<file path="src/rtl/izqader_pkg.sv">
`default_nettype none
// ============================================================================
//  Module      : izqader_pkg
//  Description : Shared definitions for the left-to-right iterative parity
//                network: FSM state encoding and the f_mid initial value.
//  Revision    : 1.0 - initial release
// ============================================================================
package izqader_pkg;

  typedef logic [1:0] state_t;

  // Sequencer states; 2'd3 is unused and recovers to IDLE
  localparam state_t IDLE  = 2'd0;
  localparam state_t SHIFT = 2'd1;
  localparam state_t FINAL = 2'd2;

  // Value of f_mid before the first middle cell
  localparam logic F_MID_INIT = 1'b0;

endpackage : izqader_pkg
`default_nettype wire

</file>
<file path="src/rtl/celda_final.sv">
`default_nettype none
// ============================================================================
//  Module      : celda_final
//  Description : Final cell of the parity network. The network result is the
//                intermediate signal itself.
//  Revision    : 1.0 - initial release
// ============================================================================
module celda_final (
  input  logic f_mid_in,
  output logic f
);

  assign f = f_mid_in;

endmodule : celda_final
`default_nettype wire

</file>
<file path="src/rtl/celda_media.sv">
`default_nettype none
// ============================================================================
//  Module      : celda_media
//  Description : Middle cell of the parity network. Folds one input bit into
//                the running intermediate signal.
//  Revision    : 1.0 - initial release
// ============================================================================
module celda_media (
  input  logic f_mid_in,
  input  logic x,
  output logic f_mid_out
);

  assign f_mid_out = f_mid_in ^ x;

endmodule : celda_media
`default_nettype wire

</file>
<file path="src/rtl/control_serie_izqader.sv">
`default_nettype none
// ============================================================================
//  Module      : control_serie_izqader
//  Description : Bit-serial sequencer for the parity network. One shared
//                middle cell is evaluated per clock, MSB first, with f_mid
//                held in a register; the final cell then updates f and
//                pulses done.
//  Revision    : 1.0 - initial release
// ============================================================================
module control_serie_izqader
  import izqader_pkg::*;
#(
  parameter int N  = 8,
  parameter int CW = $clog2(N)
) (
  input  logic         clk,
  input  logic         rst_n,
  input  logic         start,
  input  logic [N-1:0] data_in,
  output logic         busy,
  output logic         done,
  output logic         f
);

  localparam logic [CW-1:0] C_CNT_LAST = CW'(N - 1);

  state_t        r_state;
  state_t        w_state_next;
  logic [N-1:0]  r_sh;
  logic [CW-1:0] r_cnt;
  logic          r_f_mid;
  logic          r_f;
  logic          r_busy;
  logic          r_done;

  logic          w_load;
  logic          w_shift;
  logic          w_fin;
  logic          w_f_mid_next;
  logic          w_f_final;

  // The single middle cell, reused on every SHIFT cycle
  celda_media u_celda_media (
    .f_mid_in  (r_f_mid),
    .x         (r_sh[N-1]),
    .f_mid_out (w_f_mid_next)
  );

  celda_final u_celda_final (
    .f_mid_in (r_f_mid),
    .f        (w_f_final)
  );

  // State register
  always_ff @(posedge clk or negedge rst_n) begin
    if (!rst_n) begin
      r_state <= IDLE;
    end else begin
      r_state <= w_state_next;
    end
  end

  // Next-state logic; the unused encoding falls back to IDLE
  always_comb begin
    w_state_next = IDLE;
    case (r_state)
      IDLE:    w_state_next = start ? SHIFT : IDLE;
      SHIFT:   w_state_next = (r_cnt == '0) ? FINAL : SHIFT;
      FINAL:   w_state_next = IDLE;
      default: w_state_next = IDLE;
    endcase
  end

  // Datapath control strobes decoded from the current state
  always_comb begin
    w_load  = (r_state == IDLE) && start;
    w_shift = (r_state == SHIFT);
    w_fin   = (r_state == FINAL);
  end

  // Datapath: shift register, bit counter, f_mid, result and status flags
  always_ff @(posedge clk or negedge rst_n) begin
    if (!rst_n) begin
      r_sh    <= '0;
      r_cnt   <= '0;
      r_f_mid <= F_MID_INIT;
      r_f     <= 1'b0;
      r_busy  <= 1'b0;
      r_done  <= 1'b0;
    end else begin
      r_busy <= (w_state_next != IDLE);
      r_done <= w_fin;
      if (w_load) begin
        r_sh    <= data_in;
        r_cnt   <= C_CNT_LAST;
        r_f_mid <= F_MID_INIT;
      end else if (w_shift) begin
        r_f_mid <= w_f_mid_next;
        r_sh    <= r_sh << 1;
        if (r_cnt != '0) begin
          r_cnt <= r_cnt - 1'b1;
        end
      end
      if (w_fin) begin
        r_f <= w_f_final;
      end
    end
  end

  assign busy = r_busy;
  assign done = r_done;
  assign f    = r_f;

endmodule : control_serie_izqader
`default_nettype wire
</file>
<file path="config.mk">
export PLATFORM = ihp-sg13g2
export DESIGN_NAME = control_serie_izqader
export DESIGN_NICKNAME = d
export VERILOG_FILES = /design/src/rtl/izqader_pkg.sv /design/src/rtl/celda_final.sv /design/src/rtl/celda_media.sv /design/src/rtl/control_serie_izqader.sv
export SDC_FILE = /design/constraint.sdc
export NUM_CORES = 1
export LEC_CHECK = 0
export BUFFER_PORTS_ARGS = -buffer_cell sg13g2_buf_2
export CORE_AREA = 30 30 93 96
export DETAILED_ROUTE_END_ITERATION = 16
export DIE_AREA = 0 0 123 126
export PLACE_DENSITY = 0.67
export SYNTH_ARGS = -nofsm -noshare
export SYNTH_HDL_FRONTEND = slang
export SYNTH_SLANG_ARGS = --single-unit
</file>
<file path="constraint.sdc">
create_clock -name clk -period 1.11 [get_ports clk]
set_clock_uncertainty 0.15 [all_clocks]
set_input_delay 0.222 -clock clk [delete_from_list [all_inputs] [get_ports clk]]
set_output_delay 0.222 -clock clk [all_outputs]
set_load 0.005 [all_outputs]
</file>
==> metrics.csv, run 1 <==
metric;value;unit
clock root cell;buf_2;
max_slew headroom;91.1;%
crit share post-route;86.4;%
hold slack;0.0635;ns
Max Cap Violations;0;
post-synth cell types;18;
share of the yosys chip area belonging to registers;60.1;%
final setup margin;0.151;ns
drt first pass iters;3;
RSZ-0062 raised after global routing;false;
Final min period;0.959;ns
crit-path max cell delay;0.25;ns
Post-Syn Nets;86;
crit path DAT;0.87;ns
DRT antenna net count;0;
maximum VDD drop;8320;uV
Die H;126;um
Worst R2R End;r_sh[0];
type of the worst setup path;reg -> reg;
max-fanout violation count;0;
tap cells;0;
initial antenna violation count;0;
Area Overhead vs Synth;13.9;%
R2R Setup Slk;0.15;ns
Core Rows;17;
setup_tns;0;ns
PwrDens;1250;nW/um^2
Power Total;1.97;mW
DRC;0;
f_max;1040;MHz
vias per cell;6.00;
Setup-failing EPs final;0;
critical path's slowest cell;dfrbpq_1;
worst path bufs/invs;2;
number of port buffers;13;
share of cells above drive strength 1;21.8;%
# resized after CTS;0;
R2R depth;4;
Clk Latency, worst-skew pair;0.19;ns
Final Net Count;111;
Setup crit start kind;register;
DRT iter0 DRCs;9;
leakage dissipation;159;nW
crit end category;register;
die area;15500;sq um
core area;4010;sq um
Fillers;256;
largest net degree at the start of global routing;9;
CTS tree;done;
Synth Register Bits;17;
RR Startpoint;r_state[0];
Ys Warns;1;
gr usage total;2.38;%
DRT Metal2 WL;1.34;mm
Die X;123;um
Gate Count Post-Synth;75;
vias;606;
total CTS buffers;5;
highest-count cells in the layout ignoring fill and taps;o21ai_1 (19), buf_2 (19), dfrbpq_1 (17);
RD Place Congestion;0.491;
Top delay family on crit path;flip-flops;
first-pass GRT wire length;3.96;mm
dpl hpwl;1.99;mm
Post-CTS Setup Inserts;0;
CTS max path bufs;2;
CP max FO;7;
Syn Std Cell Area;1390;sq um
Num Clock Sinks;17;
Initial Util;34.6;%
Metal4 WL;33;um
Slew @ Worst Pin;0.223;ns
total global routing overflow;0;
Final Hold Vio Count;0;
CP Cell Sequence;buf_1, inv_1, nand3_1, o21ai_1;
final core utilization;39.4;%
number of global-route vias before repair;653;
total routed wirelength;2.48;mm
Final Slew Violations;0;
Avg Cell Area, Syn;18.5;sq um
cts hold-fix bufs;0;
Routed wire per std cell;24.6;um
Critical Path RT;1.02;ns
Metal3 WL post-DR;1.11;mm
I/O Pins;14;
status;completed;
Hold Crit Class;in -> async;
CTS H-tree lvls;2;
clock slew at reported path FFs;0.06;ns
Placement Setup Slack;0.0919;ns
ant diodes;0;
## synth_stat cells
master | number | area share [%]
nor2_1 | 2 | 1.0
a22oi_1 | 10 | 7.8
a21oi_1 | 2 | 1.3
mux2_1 | 1 | 1.3
buf_8 | 1 | 1.7
buf_2 | 1 | 0.65
or2_2 | 1 | 0.79
nand2b_1 | 2 | 1.3
inv_1 | 5 | 2.0
nand3_1 | 3 | 2.0
inv_2 | 1 | 0.52
nor3_1 | 2 | 1.3
and2_1 | 1 | 0.65
dfrbpq_1 | 17 | 60
o21ai_1 | 19 | 12
buf_4 | 1 | 1.0
nor2_2 | 1 | 0.79
nor2b_1 | 5 | 3.3
## cells by family after synthesis
group | count (synthesis) | synth area share [%]
AOI/OAI and AO/OA | 31 | 21.6
DFF | 17 | 60.1
and+or+nand+nor | 17 | 11.1
buffers and inverters | 9 | 5.89
muxes | 1 | 1.31
## worst register-to-register path, delay by kind of cell, from the launching register on
kind                   cells  stage delay, ns
DFF                        1            0.25
and+or+nand+nor            1            0.13
buffers and inverters      2            0.25
AOI/OAI and AO/OA          1            0.06
## final cells by class
| type | instances | area [sq um] | share of cell area (%) |
|---|---|---|---|
| Sequential cell | 17 | 833 | 52.8 |
| Multi-Input combinational cell | 49 | 472 | 29.9 |
| Inverter | 6 | 34.5 | 2.18 |
| Timing Repair Buffer | 21 | 178 | 11.3 |
| Clock buffer | 5 | 45.4 | 2.87 |
| Clock inverter | 3 | 16.3 | 1.03 |
## flip-flops by register name, indices dropped and copies added (netlist names)
name / count
r_cnt: 3
r_state: 2
f: 1
r_sh: 8
busy: 1
r_f_mid: 1
done: 1
## power by group
part / switching, mW / internal (mW) / total (mW)
registers: 0.120 / 1.16 / 1.28
clock network: 0.136 / 0.0975 / 0.233
logic: 0.245 / 0.210 / 0.455
total: 0.501 / 1.47 / 1.97
## how the worst max path moves through the flow
stage,to,from,cells after the start
3_5_place_dp,r_sh[0],start,4
6_report,r_sh[0],r_state[0],4
2_1_floorplan,f,r_state[1],3
5_1_grt,r_sh[0],r_state[0],4
3_3_place_gp,r_sh[0],start,4
4_1_cts,r_sh[0],r_state[0],4
## stage by stage
stage                     cell area (sq um)  std cells
after floorplan                        1390         75
after global placement                 1520         93
after detailed placement               1520         93
after CTS                              1580        101
after global routing                   1580        101
final                                  1580        101
## layer usage
metal / global-route usage (%) / up-vias / part of all wire (%)
Metal5: 0 / - / 0
Metal4: 0 / 0 / 1.3
Metal3: 4.03 / 6 / 45
Metal2: 5.68 / 269 / 54
Metal1: - / 331 / -
No activity file was read; power rests on OpenSTA's default activity.
==> run 2: changes to the inputs <==
--- a/config.mk
+++ b/config.mk
@@ -10,6 +10,7 @@
 export DETAILED_ROUTE_END_ITERATION = 16
 export DIE_AREA = 0 0 123 126
 export PLACE_DENSITY = 0.67
+export RECOVER_POWER = 100
 export SYNTH_ARGS = -nofsm -noshare
 export SYNTH_HDL_FRONTEND = slang
 export SYNTH_SLANG_ARGS = --single-unit
==> constraint.sdc (replaced) <==
create_clock -name clk -period 1.11 [get_ports clk]
set_clock_uncertainty 0.15 [all_clocks]
set_input_delay 0.2775 -clock clk [delete_from_list [all_inputs] [get_ports clk]]
set_output_delay 0.2775 -clock clk [all_outputs]
set_load 0.005 [all_outputs]
==> run 2 against run 1 <==
Critical path depth is the same; first-iteration DRC count grew to 4.8 times the previous value; via count grew 1.8%; die area is the same; hold slack gained 0.063 ns; sequential power is essentially flat; wire length grew 1.4%; clock power is essentially flat; register-to-register slack lost 0.03 ns; highest routed layer unchanged.
==> metrics.csv, run 2 (synthesis results as in run 1) <==
metric;value;unit;change
status;completed;;
Max Cap Violations;0;;unchanged
R2R Setup Slk;0.12;ns;-0.03 ns
Regs by FF count;r_sh (8), r_cnt (3), r_state (2);;
final setup margin;0.117;ns;-0.0336 ns
vias;617;;+1.8%
# resized after CTS;0;;unchanged
CTS max path bufs;2;;unchanged
layer with the highest usage;Metal2;;
setup_tns;0;ns;unchanged
cts hold-fix bufs;0;;unchanged
Core Rows;17;;unchanged
Post-CTS Setup Inserts;0;;unchanged
CTS H-tree lvls;2;;unchanged
Metal4 WL;38;um;+15%
max_slew headroom;91.0;%;-0.095 points
maximum VDD drop;11600;uV;+40%
die area;15500;sq um;unchanged
Slew @ Worst Pin;0.225;ns;+0.00237 ns
crit share post-route;89.4;%;+3.0 points
clock network power share;12.0;%;+0.2 points
Num Clock Sinks;17;;unchanged
Clk Latency, worst-skew pair;0.18;ns;about the same
I/O Pins;14;;unchanged
type of the worst setup path;reg -> reg;;
CP max FO;7;;unchanged
number of global-route vias before repair;629;;-3.7%
crit path DAT;0.90;ns;+0.03 ns
initial antenna violation count;0;;unchanged
gr usage total;2.35;%;-0.026 points
max-fanout violation count;0;;unchanged
Setup-failing EPs final;0;;unchanged
highest-count cells in the layout ignoring fill and taps;o21ai_1 (19), dfrbpq_1 (17), buf_2 (14);;
first-pass GRT wire length;3.94;mm;-0.56%
Area Overhead vs Synth;12.8;%;
total CTS buffers;5;;unchanged
internal power;1.46;mW;-0.71%
drt first pass iters;4;;+1
RD Place Congestion;0.491;;about the same
most common cell after layout, fill and taps aside;o21ai_1;;
Sw Ratio;25.4;%;-0.031 points
clock root cell;buf_2;;
share of cells above drive strength 1;14.9;%;-6.9 points
largest net degree at the start of global routing;9;;unchanged
Die H;126;um;unchanged
Die X;123;um;unchanged
total global routing overflow;0;;unchanged
Metal3 Usage GRT;3.76;%;-0.27 points
PwrDens;1250;nW/um^2;+0.17%
Final Slew Violations;0;;unchanged
Critical Path RT;1.02;ns;about the same
NetSw;0.496;mW;-0.87%
CTS tree;done;;
Placement Setup Slack;0.0406;ns;-0.0513 ns
DRT Metal2 WL;1.44;mm;+7.2%
Routed wire per std cell;24.9;um;+1.4%
DRT iter0 DRCs;43;;+34
Final min period;0.993;ns;+0.0336 ns
Final Hold Vio Count;0;;unchanged
Metal3 WL post-DR;1.04;mm;-6.1%
DRT antenna net count;0;;unchanged
crit end category;register;;
DRC;0;;unchanged
f_max;1010;MHz;-3.4%
Logic pwr share;22.5;%;-0.6 points
vias per cell;6.11;;+1.8%
final core utilization;39.0;%;-0.36 points
dpl hpwl;1.96;mm;-1.3%
leakage dissipation;158;nW;-0.57%
ant diodes;0;;unchanged
global routing usage on Metal2;5.92;%;+0.24 points
clock slew at reported path FFs;0.06;ns;about the same
RSZ-0062 raised after global routing;false;;
sequential share of power;65.5;%;+0.4 points
Hold Crit Class;in -> reg;;
core area;4010;sq um;unchanged
Metal4 usage in global routing;0;%;unchanged
Initial Util;34.6;%;unchanged
number of port buffers;13;;unchanged
Final Net Count;111;;unchanged
Reg with most FFs;r_sh;;
total routed wirelength;2.52;mm;+1.4%
Setup crit start kind;register;;
tap cells;0;;unchanged
max reg flops;8;;unchanged
## run 2: layer usage
metal | share of wire, % | vias up
Metal5 | 0 | -
Metal3 | 41 | 6
Metal4 | 1.5 | 0
Metal1 | - | 330
Metal2 | 57 | 281
## run 2: power by group through the flow
stage          registers, mW  logic [mW]  clock network [mW]
6_report                1.28       0.440               0.235
5_1_grt                 1.30       0.504               0.269
4_1_cts                 1.29       0.458               0.241
3_5_place_dp            1.30       0.457                   0
3_3_place_gp            1.29       0.440                   0
2_1_floorplan           1.26       0.356                   0
## run 2: final timing paths
path | cells after the start | end | start
setup / recovery | 4 | r_sh[3] | r_state[0]
hold / removal | 3 | r_sh[0] | data_in[0]
setup reg to reg | 4 | r_sh[3] | r_state[0]
hold reg to reg | 2 | r_sh[5] | r_sh[5]
max in group asynchronous | 2 | r_cnt[1] | rst_n
min in group asynchronous | 1 | f | rst_n
## run 2: layout make-up
type,count,area (sq um)
repair buffers,21,169
multi-input cells,49,468
inverters,6,32.7
clock buffers,5,45.4
flip-flops and latches,17,833
clock inverters,3,16.3
fillers,259,2450
## run 2: through the flow
stage / std cells / cell area [sq um] / total power, mW / hold WS, ns
6_report: 101 / 1560 / 1.96 / 0.127
5_1_grt: 101 / 1560 / 2.08 / 0.122
4_1_cts: 101 / 1580 / 1.99 / 0.113
3_5_place_dp: 93 / 1520 / 1.76 / 0.139
3_3_place_gp: 93 / 1520 / 1.73 / 0.132
2_1_floorplan: 75 / 1390 / 1.62 / 0.120
## run 2: critical path, cell delays in order, from the launching register on
cell and delay (ns):
dfrbpq_1 0.23, nor2_1 0.19, buf_1 0.16, o21ai_1 0.09, o21ai_1 0.05
